### config.mk
export PLATFORM = asap7
export DESIGN_NAME = stopwatch_core
export DESIGN_NICKNAME = d
export VERILOG_FILES = /design/src/rtl/stopwatch_pkg.sv /design/src/rtl/stopwatch_core_bcd_digit_counter.sv /design/src/rtl/stopwatch_core.sv
export SDC_FILE = /design/constraint.sdc
export NUM_CORES = 1
export LEC_CHECK = 0
export BUFFER_PORTS_ARGS = -buffer_cell BUFx2_ASAP7_75t_R
export CAP_MARGIN = 10
export CORE_AREA = 2 2 11 9.4
export CORNER = TC
export DETAILED_ROUTE_END_ITERATION = 7
export DIE_AREA = 0 0 13 11.4
export PLACE_DENSITY_LB_ADDON = 0.25
export SYNTH_ARGS = -nofsm -noshare
export SYNTH_HDL_FRONTEND = slang
export SYNTH_SLANG_ARGS = --single-unit
export TNS_END_PERCENT = 10
### constraint.sdc
# times in ps, capacitances in fF
create_clock -name clk -period 350 [get_ports clk]
set_input_delay 70 -clock clk [delete_from_list [all_inputs] [get_ports clk]]
set_output_delay 70 -clock clk [all_outputs]
set_load 2 [all_outputs]
### src/rtl/stopwatch_pkg.sv
// Shared types and limits for the MM:SS stopwatch.
// Digit maxima plus default clock and speed-up constants.
package stopwatch_pkg;

  typedef logic [3:0] bcd_t;

  localparam int SEC_UNITS_MAX = 9;
  localparam int SEC_TENS_MAX  = 5;
  localparam int MIN_UNITS_MAX = 9;
  localparam int MIN_TENS_MAX  = 5;

  localparam int DEF_CLK_FREQ_HZ    = 100_000_000;
  localparam int DEF_SPEEDUP_FACTOR = 4;

endpackage

### src/rtl/stopwatch_core_bcd_digit_counter.sv
// One BCD digit that wraps at MAX.
// carry flags the increment that wraps it back to zero.
module bcd_digit_counter
  import stopwatch_pkg::*;
#(
  parameter int MAX = 9
) (
  input  logic clk,
  input  logic reset,
  input  logic inc,
  output bcd_t value,
  output logic carry
);

  localparam bcd_t MAX_V = bcd_t'(MAX);

  assign carry = inc && (value == MAX_V);

  // advance on inc, wrap to zero after MAX
  always_ff @(posedge clk) begin
    if (reset) begin
      value <= '0;
    end else if (inc) begin
      if (value == MAX_V) begin
        value <= '0;
      end else begin
        value <= value + bcd_t'(1);
      end
    end
  end

endmodule

### src/rtl/stopwatch_core.sv
// MM:SS stopwatch: clock divider to a one-cycle tick, four BCD digits.
// Define STOPWATCH_PAUSE_EN to add the pause input.
module stopwatch_core
  import stopwatch_pkg::*;
#(
  parameter int CLK_FREQ_HZ    = DEF_CLK_FREQ_HZ,
  parameter int SPEEDUP_FACTOR = DEF_SPEEDUP_FACTOR
) (
  input  logic       clk,
  input  logic       reset,
  input  logic       speed_up,
`ifdef STOPWATCH_PAUSE_EN
  input  logic       pause,
`endif
  output logic [3:0] digit0,
  output logic [3:0] digit1,
  output logic [3:0] digit2,
  output logic [3:0] digit3
);

  localparam int DW = $clog2(CLK_FREQ_HZ);
  localparam int FAST_HZ = CLK_FREQ_HZ / SPEEDUP_FACTOR;

  localparam logic [DW-1:0] TERM_SLOW =
    DW'(CLK_FREQ_HZ - 1);
  localparam logic [DW-1:0] TERM_FAST =
    DW'(FAST_HZ - 1);

  logic [DW-1:0] clk_div;
  logic          tick;
  logic          run;
  logic [DW-1:0] term_m1;
  logic          adv;
  logic          c0, c1, c2, c3;
  bcd_t          v0, v1, v2, v3;

`ifdef STOPWATCH_PAUSE_EN
  assign run = !pause;
`else
  assign run = 1'b1;
`endif

  assign term_m1 = speed_up ? TERM_FAST : TERM_SLOW;
  assign adv     = tick && run;

  // divider: >= lets a lowered terminal recover at once
  always_ff @(posedge clk) begin
    if (reset) begin
      clk_div <= '0;
      tick    <= 1'b0;
    end else if (!run) begin
      tick    <= 1'b0;
    end else if (clk_div >= term_m1) begin
      clk_div <= '0;
      tick    <= 1'b1;
    end else begin
      clk_div <= clk_div + DW'(1);
      tick    <= 1'b0;
    end
  end

  bcd_digit_counter #(.MAX(SEC_UNITS_MAX)) u_sec_units (
    .clk   (clk),
    .reset (reset),
    .inc   (adv),
    .value (v0),
    .carry (c0)
  );

  bcd_digit_counter #(.MAX(SEC_TENS_MAX)) u_sec_tens (
    .clk   (clk),
    .reset (reset),
    .inc   (c0),
    .value (v1),
    .carry (c1)
  );

  bcd_digit_counter #(.MAX(MIN_UNITS_MAX)) u_min_units (
    .clk   (clk),
    .reset (reset),
    .inc   (c1),
    .value (v2),
    .carry (c2)
  );

  bcd_digit_counter #(.MAX(MIN_TENS_MAX)) u_min_tens (
    .clk   (clk),
    .reset (reset),
    .inc   (c2),
    .value (v3),
    .carry (c3)
  );

  assign digit0 = v0;
  assign digit1 = v1;
  assign digit2 = v2;
  assign digit3 = v3;

endmodule

Word level (Yosys, flattened, before mapping). Cells that the tools add are included.

Bits in registers: 44. Output and inout port bits: 16.

Add/subtract/negate cells: 5. Magnitude comparators: 1. Equality and inequality tests: 4. Multiplexer cells: 6. Reductions and logical operators: 4.

Operators by type and width (number): $add A27 B1 Y27 const B (1); $ge A27 B27 Y1 (1); $mux W27 (1); $add A4 B1 Y4 const B (4); $mux W4 (4); $eq A4 B3 Y1 const B (2); $eq A4 B4 Y1 const B (2); $logic_and A1 B1 Y1 (3); $reduce_or A2 Y1 (1); $mux W1 (1).

Depth between registers and ports, before layout. Gate-level depths: netlist of run 1.

Word-level depth: 4. Depth in mapped cells: 8.

Cells and area by module. Synthesis of run 1 repeated with hierarchy kept, for this count alone.

Cell total of the unflattened synthesis: 244. Area, all modules: 33.097 um^2.

By module, submodules not included: stopwatch_core (times used 1, cells each 140, area an instance 20.354 um^2, sequential area each 8.165 um^2); bcd_digit_counter at u_min_tens ... (times used 2, cells each 26, area an instance 3.222 um^2, sequential area each 1.166 um^2); bcd_digit_counter at u_min_units ... (times used 2, cells each 26, area an instance 3.149 um^2, sequential area each 1.166 um^2).

Least setup slack after synthesis of run 1. Ideal clock, no wire load.

Path kind: flip-flop to flip-flop. From: register clk_div[0]. To: register clk_div[18]. Library setup time: 20.2 ps. Arrival: 340.8 ps. Data required time: 329.8 ps. Slack: -11.0 ps. Cell stages (with the launch flop): 9. Buffers on the path: 2. Path through: DFFHQNx1 OR5x1 BUFx3 OR5x1 BUFx6f OR4x1 OR5x1 NAND2x1 AND3x2.

Cells in the longest elaborated chain, start to end: 2.

RTL lines: from (decl) (line stopwatch_core.sv:29) `logic [DW-1:0] clk_div;`; from (signal assigned) (line stopwatch_core.sv:57) `clk_div <= clk_div + DW'(1);`; $ge A27 B27 Y1 (line stopwatch_core.sv:53) `end else if (clk_div >= term_m1) begin`; $reduce_or A2 Y1 (no line).

Several ways; a longest one is shown, not always the timed one. A chain may end at the register's enable or synchronous reset.

Worst setup path in the final report of run 1.
From: register clk_div[4]. To: register clk_div[21].

Same word-level chain as after synthesis.

==> summary.txt, run 1 <==
Run status
  – Status: finished, final reports clean

Timing
  – Setup violations, final: 0
  – Min Tclk post-route: 336 ps
  – RSZ-0062 raised after global routing: false
  – Worst hold slack: 30.4 ps
  – Final Hold Fails: 0
  – Worst Skew: 6.37 ps
  – Max Clk Rate: 2970 MHz
  – Max Slew Vio Count: 0
  – Slew HR: 76.8%
  – Fin crit share: 96.1%
  – Slew at the pin closest to its max-slew limit: 74.1 ps

Global routing
  – Largest net degree at the start of global routing: 21
  – Grt ovf: 0
  – Layer with the highest usage: M2
  – M2 Use GR: 10.8%
  – GRT Total Usage: 4.27%
  – M3 Use GR: 7.54%
  – GR Layer Usage M4: 1.67%
  – Vias in the first global route: 1915
  – First-pass GRT wire length: 859 µm

Die
  – Die height: 11.4 µm
  – Io pins: 19
  – Die area: 148 µm²
  – Die Wd: 13 µm
  – Std cell rows: 26
  – Core area: 62.5 µm²
  – Starting Density: 49.7%

Place
  – Placed Cells incl. Taps: 317
  – Dpl hpwl: 383 µm
  – Routability cong.: 0.537
  – PortBufs: 18

Clocking
  – CTS Hold Bufs: 0
  – Skew-Pair Late Insertion Delay: 57 ps
  – Number of buffers created by CTS: 5
  – Post-CTS Setup Bufs: 0
  – Max Buffers Root-to-Sink: 2
  – TritonCTS clock tree: done
  – H-tree levels: 2
  – CTS resizes: 0
  – CTS Sinks: 44
  – Clk slew on worst S/H paths: 43 ps
  – Root Buffer: BUFx2

Power and ir drop
  – Total Power: 0.000285 W
  – Max VDD drop: 0.00259 V
  – Static Leak: 36.2 nW
  – Pwr per Cell Area: 7880 nW/µm²

Synthesis
  – Yosys reg bits: 44
  – Syn Std Cell Area: 31.1 µm²
  – YS warnings: 1
  – Avg Cell Area, Syn: 0.131 µm²
  – Number of distinct library cells after synthesis: 30
  – Syn Nets: 240
  – Sequential element share of the synthesized area: 41.3%
  – Cells after Synth: 237

Drt
  – Wirelength, routed: 517 µm
  – Drt drc: 0
  – Via Count: 2142
  – Wl on M2: 236 µm
  – Iter 0 DRT Violations: 67
  – Antenna viol nets, final: 0
  – DR WL/cell: 1.59 µm
  – Drt pass-1 iters: 2
  – M4 wire length: 37 µm
  – Mean number of vias per cell: 6.59
  – M3 WL post-DR: 236 µm

Setup path
  – Crit. End Element: flip-flop
  – Critical Path Source Type: flip-flop
  – Data required, critical path: 396 ps
  – Slowest cell on the critical path: DFFHQNx1
  – Critical path's most frequent cell: OR5x1
  – Cell Chain, Critical Path: OR5x1, OR5x1, OR3x2, OR3x1, XOR2x2, AND2x2
  – Critical Path Fanout Max: 8
  – CP Class: flip-flop to flip-flop
  – Reg2reg setup slack: 14 ps
  – Worst path buffer plus inverter count: 0
  – CP peak stage delay: 62 ps
  – Crit path DAT: 382 ps
  – Top cell family by delay on the critical path: simple AND/OR/NAND/NOR gates

Finish
  – Layout fillers: 329
  – Commonest non-fill, non-tap cell in the layout: DFFHQNx1
  – Area grow syn2layout: 16.4%
  – Highest-count cells in the layout ignoring fill and taps: DFFHQNx1, AND3x1, INVx1
  – Diode count: 0
  – Layout Cells excl Fill: 325
  – NumNets Final: 275
  – Share of cells above drive strength 1: 35.2%

Flow run
  – # Max-Cap Violations: 0

Hold path
  – Worst Hold Class: input port to flip-flop
## routing by layer
layer	vias to the layer above	part of all wire, %
M4	18	7.2
M1	893	-
M2	1147	46
M6	0	0
M7	-	0
M3	84	46
M5	0	1.4
## logic make-up (layout without fill, tap and decap cells)
family / after synthesis / in the layout / share of synthesized area [%]
AND/OR/NAND/NOR: 111 / 111 / 33.3
flip-flops: 44 / 44 / 41.3
AO/OA/AOI/OAI: 36 / 36 / 13.0
buffers and inverters: 33 / 69 / 5.68
XOR/XNOR: 13 / 13 / 6.75
## final cells by class
class                           instances  area [µm²]  share of cell area (%)
Clock buffer                            8        1.36                    3.75
Inverter                               25        1.09                    3.02
Multi-Input combinational cell        160        16.5                    45.6
Sequential cell                        44        12.8                    35.5
Tap cell                               52        1.52                    4.19
Timing Repair Buffer                   36        2.89                    7.98
## final timing paths
path	startpoint	endpoint	cells after the start
max	clk_div[4]$_SDFF_PP0_	clk_div[21]$_SDFF_PP0_	6
min	reset	u_min_tens.value[2]$_SDFFE_PP0P_	2
max reg2reg	clk_div[4]$_SDFF_PP0_	clk_div[21]$_SDFF_PP0_	6
min reg2reg	clk_div[4]$_SDFF_PP0_	clk_div[4]$_SDFF_PP0_	2
## cell usage after synthesis, drive strengths merged
cell	n	area share (%)
AND2	10	3.0
AND3	29	8.2
AND4	1	0.33
AND5	1	0.38
AO21	7	2.0
AO211	1	0.75
AO221	1	0.47
AOI21	2	0.75
BUF	8	2.2
DFFHQN	44	41
INV	25	3.5
NAND2	19	5.3
NOR2	5	1.4
NOR3	1	0.52
OA21	10	3.3
OA211	6	2.3
OA22	2	0.94
OAI21	7	2.6
OR2	9	2.5
OR3	17	4.8
OR4	9	3.0
OR5	10	3.8
XNOR2	4	2.1
XOR2	9	4.6
## registers in the layout (all words and copies together), names as in the netlist
| signal | cells |
|---|---|
| u_sec_tens.value | 4 |
| clk_div | 27 |
| u_min_tens.value | 4 |
| tick | 1 |
| u_sec_units.value | 4 |
| u_min_units.value | 4 |
## per-stage QoR
stage | area (µm²) | utilization [%] | setup slack (ps) | TNS, ps
6_report | 36.2 | 57.8 | 13.7 | 0
5_1_grt | 36.2 | 57.8 | 7.98 | 0
4_1_cts | 36.2 | 57.8 | 14.8 | 0
3_5_place_dp | 34.8 | 55.7 | 10.5 | 0
3_3_place_gp | 34.8 | 55.7 | 12.3 | 0
2_1_floorplan | 31.1 | - | -10.2 | -23.8
## report_power, final
group | leakage, nW | switching, W | internal [W]
logic | 24.7 | 0.00000487 | 0.00000392
registers | 9.64 | 0.000000450 | 0.000148
clock network | 1.91 | 0.0000512 | 0.0000762
total | 36.2 | 0.0000565 | 0.000228
Note: power is estimated with default switching activity, not from simulation.
==> run 2, diff against run 1 <==
--- a/config.mk
+++ b/config.mk
@@ -12,6 +12,7 @@
 export DETAILED_ROUTE_END_ITERATION = 7
 export DIE_AREA = 0 0 13 11.4
 export PLACE_DENSITY_LB_ADDON = 0.25
+export SETUP_SLACK_MARGIN = 20.0
 export SYNTH_ARGS = -nofsm -noshare
 export SYNTH_HDL_FRONTEND = slang
 export SYNTH_SLANG_ARGS = --single-unit
==> constraint.sdc (replaced) <==
# times in ps, capacitances in fF
create_clock -name clk -period 320 [get_ports clk]
set_input_delay 64 -clock clk [delete_from_list [all_inputs] [get_ports clk]]
set_output_delay 64 -clock clk [all_outputs]
set_load 2 [all_outputs]
==> run 2 against run 1 <==
  * The flow now finishes with violations (negative setup slack)
  * Die area did not move
  * Largest power group unchanged
  * Register-to-register slack got worse by 21 ps
  * Largest cell class unchanged
  * Via count rose by 3.6%
  * Core utilization rose by 1.4 points
==> summary.txt, run 2 (synthesized netlist as in run 1, its figures left out) <==
Setup path
  – Worst R2R End: clk_div[21]$_SDFF_PP0_ (unchanged)
  – Crit path DAT: 375 ps (was 382 ps)
  – R2R cell count: 6 (unchanged)
  – Worst r2r src: clk_div[4]$_SDFF_PP0_ (unchanged)
  – Slowest cell on the critical path: OR5x1 (was DFFHQNx1)
  – Worst path buffer plus inverter count: 0 (unchanged)
  – CP Class: flip-flop to flip-flop (unchanged)
  – Cell Chain, Critical Path: OR5x1, OR5x1, OR3x2, OR3x1, XOR2x2, AND2x2 (unchanged)
  – Reg2reg setup slack: -8 ps (was 14 ps)
  – Crit. End Element: flip-flop (unchanged)
  – Critical Path Fanout Max: 6 (was 8)
  – Critical path's most frequent cell: OR5x1 (unchanged)
  – Start point of the critical path: clk_div[4]$_SDFF_PP0_ (unchanged)
  – Critical Path Source Type: flip-flop (unchanged)
  – CP peak stage delay: 61 ps (was 62 ps)
  – Data required, critical path: 368 ps (was 396 ps)
  – CP endpoint: clk_div[21]$_SDFF_PP0_ (unchanged)
  – Top cell family by delay on the critical path: simple AND/OR/NAND/NOR gates (unchanged)
  – CP Depth: 6 (unchanged)

Finish
  – Max FFs per register: 27 (unchanged)
  – Highest-count cells in the layout ignoring fill and taps: DFFHQNx1, BUFx3, AND3x1 (was DFFHQNx1, AND3x1, INVx1)
  – Layout fillers: 344 (was 329)
  – Register bank with the most flops: clk_div (unchanged)
  – Commonest non-fill, non-tap cell in the layout: DFFHQNx1 (unchanged)
  – Diode count: 0 (unchanged)
  – Share of cells above drive strength 1: 39.0% (was 35.2%)
  – Area grow syn2layout: 19.2% (was 16.4%)
  – NumNets Final: 292 (was 275)
  – Post-Route Utilization: 59.3% (was 57.8%)

Drt
  – Drt drc: 0 (unchanged)
  – Mean number of vias per cell: 6.49 (was 6.59)
  – Antenna viol nets, final: 0 (unchanged)
  – DR WL/cell: 1.54 µm (was 1.59 µm)
  – Drt pass-1 iters: 3 (was 2)
  – Via Count: 2219 (was 2142)
  – Iter 0 DRT Violations: 76 (was 67)
  – Wirelength, routed: 528 µm (was 517 µm)

Timing
  – Max Slew Vio Count: 0 (unchanged)
  – Final Hold Fails: 0 (unchanged)
  – Slew at the pin closest to its max-slew limit: 64.5 ps (was 74.1 ps)
  – Fin crit share: 102% (was 96.1%)
  – Min Tclk post-route: 328 ps (was 336 ps)
  – Setup violations, final: 4 (was 0)
  – Max Clk Rate: 3050 MHz (was 2970 MHz)
  – Worst Skew: 6.85 ps (was 6.37 ps)
  – Final worst slack: -7.52 ps (was 13.7 ps)
  – RSZ-0062 raised after global routing: true (was false)
  – Slew HR: 79.9% (was 76.8%)

Global routing
  – GRT Total Usage: 4.38% (was 4.27%)
  – First-pass GRT wire length: 883 µm (was 859 µm)
  – Grt ovf: 0 (unchanged)
  – Vias in the first global route: 1988 (was 1915)
  – Largest net degree at the start of global routing: 21 (unchanged)

Clocking
  – H-tree levels: 2 (unchanged)
  – CTS Sinks: 44 (unchanged)
  – Number of buffers created by CTS: 5 (unchanged)
  – CTS Hold Bufs: 0 (unchanged)
  – Clk slew on worst S/H paths: 46 ps (was 43 ps)
  – Skew-Pair Late Insertion Delay: 58 ps (was 57 ps)
  – Max Buffers Root-to-Sink: 2 (unchanged)
  – Post-CTS Setup Bufs: 0 (unchanged)
  – TritonCTS clock tree: done (unchanged)
  – Root Buffer: BUFx2 (unchanged)

Run status
  – Violated checks: negative setup slack
  – Status: complete, but fails checks (was finished, final reports clean)

Die
  – Starting Density: 49.7% (unchanged)
  – Die Wd: 13 µm (unchanged)
  – Die height: 11.4 µm (unchanged)
  – Std cell rows: 26 (unchanged)
  – Die area: 148 µm² (unchanged)
  – Core area: 62.5 µm² (unchanged)
  – Io pins: 19 (unchanged)

Place
  – Pre-CTS setup slack: -12.3 ps (was 10.5 ps)
  – Dpl hpwl: 396 µm (was 383 µm)
  – PortBufs: 18 (unchanged)
  – Routability cong.: 0.553 (was 0.537)

Power and ir drop
  – Static Leak: 38.7 nW (was 36.2 nW)
  – Max VDD drop: 0.00190 V (was 0.00259 V)
  – Pwr per Cell Area: 6830 nW/µm² (was 7880 nW/µm²)

Flow run
  – # Max-Cap Violations: 0 (unchanged)

Hold path
  – Worst Hold Class: input port to flip-flop (unchanged)
[run 2: worst min-delay path by stage]
stage | startpoint | slack [ps] | cells after the start | endpoint
CTS | reset | 22 | 2 | u_min_tens.value[2]$_SDFFE_PP0P_
finish | reset | 23 | 2 | u_min_tens.value[2]$_SDFFE_PP0P_
global route | reset | 21 | 2 | u_min_tens.value[2]$_SDFFE_PP0P_
detailed placement | clk_div[9]$_SDFF_PP0_ | 69 | 2 | clk_div[9]$_SDFF_PP0_
global placement | u_min_units.value[0]$_SDFFE_PP0P_ | 69 | 2 | u_min_units.value[0]$_SDFFE_PP0P_
floorplan | clk_div[4]$_SDFF_PP0_ | 63 | 2 | clk_div[4]$_SDFF_PP0_
[run 2: timing repair]
item	4_1_cts	5_1_grt
resized for setup	0	2
pin swaps	23	15
endpoints found under the setup margin	22	29
[run 2: layout make-up]
type | instances | area, µm² | area share, %
Timing Repair Buffer | 53 | 4.43 | 12.0
Clock inverter | 3 | 0.277 | 0.747
Inverter | 25 | 1.09 | 2.95
Tap cell | 52 | 1.52 | 4.09
Clock buffer | 5 | 0.365 | 0.983
Multi-Input combinational cell | 160 | 16.5 | 44.6
Sequential cell | 44 | 12.8 | 34.6
[run 2: through the flow]
stage	cells	instance area [µm²]	hold slack (ps)	total power (W)	TNS, ps
2_1_floorplan	237	31.1	63.4	0.000177	-280
3_3_place_gp	334	36.3	68.6	0.000180	-59.1
3_5_place_dp	334	36.3	69.2	0.000180	-142
4_1_cts	342	36.9	22.0	0.000255	-23.1
5_1_grt	342	37.1	21.4	0.000260	-72.0
6_report	342	37.1	22.7	0.000253	-16.8
[run 2: layer usage]
| layer | wire length (µm) | GRT usage, % |
|---|---|---|
| M6 | 0 | 0 |
| M2 | 244 | 11.4 |
| M5 | 7 | 0.887 |
| M7 | 0 | 0 |
| M3 | 239 | 7.58 |
| M4 | 36 | 1.51 |
[run 2: worst register-to-register path, delay by kind of cell, from the launching register on]
family                    cells  stage delay (ps)
DFF                           1               61
and+or+nand+nor               5              222
xor gates and xnor gates      1               36
[run 2: where the power goes]
| part | switching (W) | internal [W] | leakage (nW) |
|---|---|---|---|
| logic | 0.00000562 | 0.00000466 | 28.4 |
| registers | 0.000000512 | 0.000162 | 9.64 |
| clock network | 0.0000586 | 0.0000216 | 0.674 |
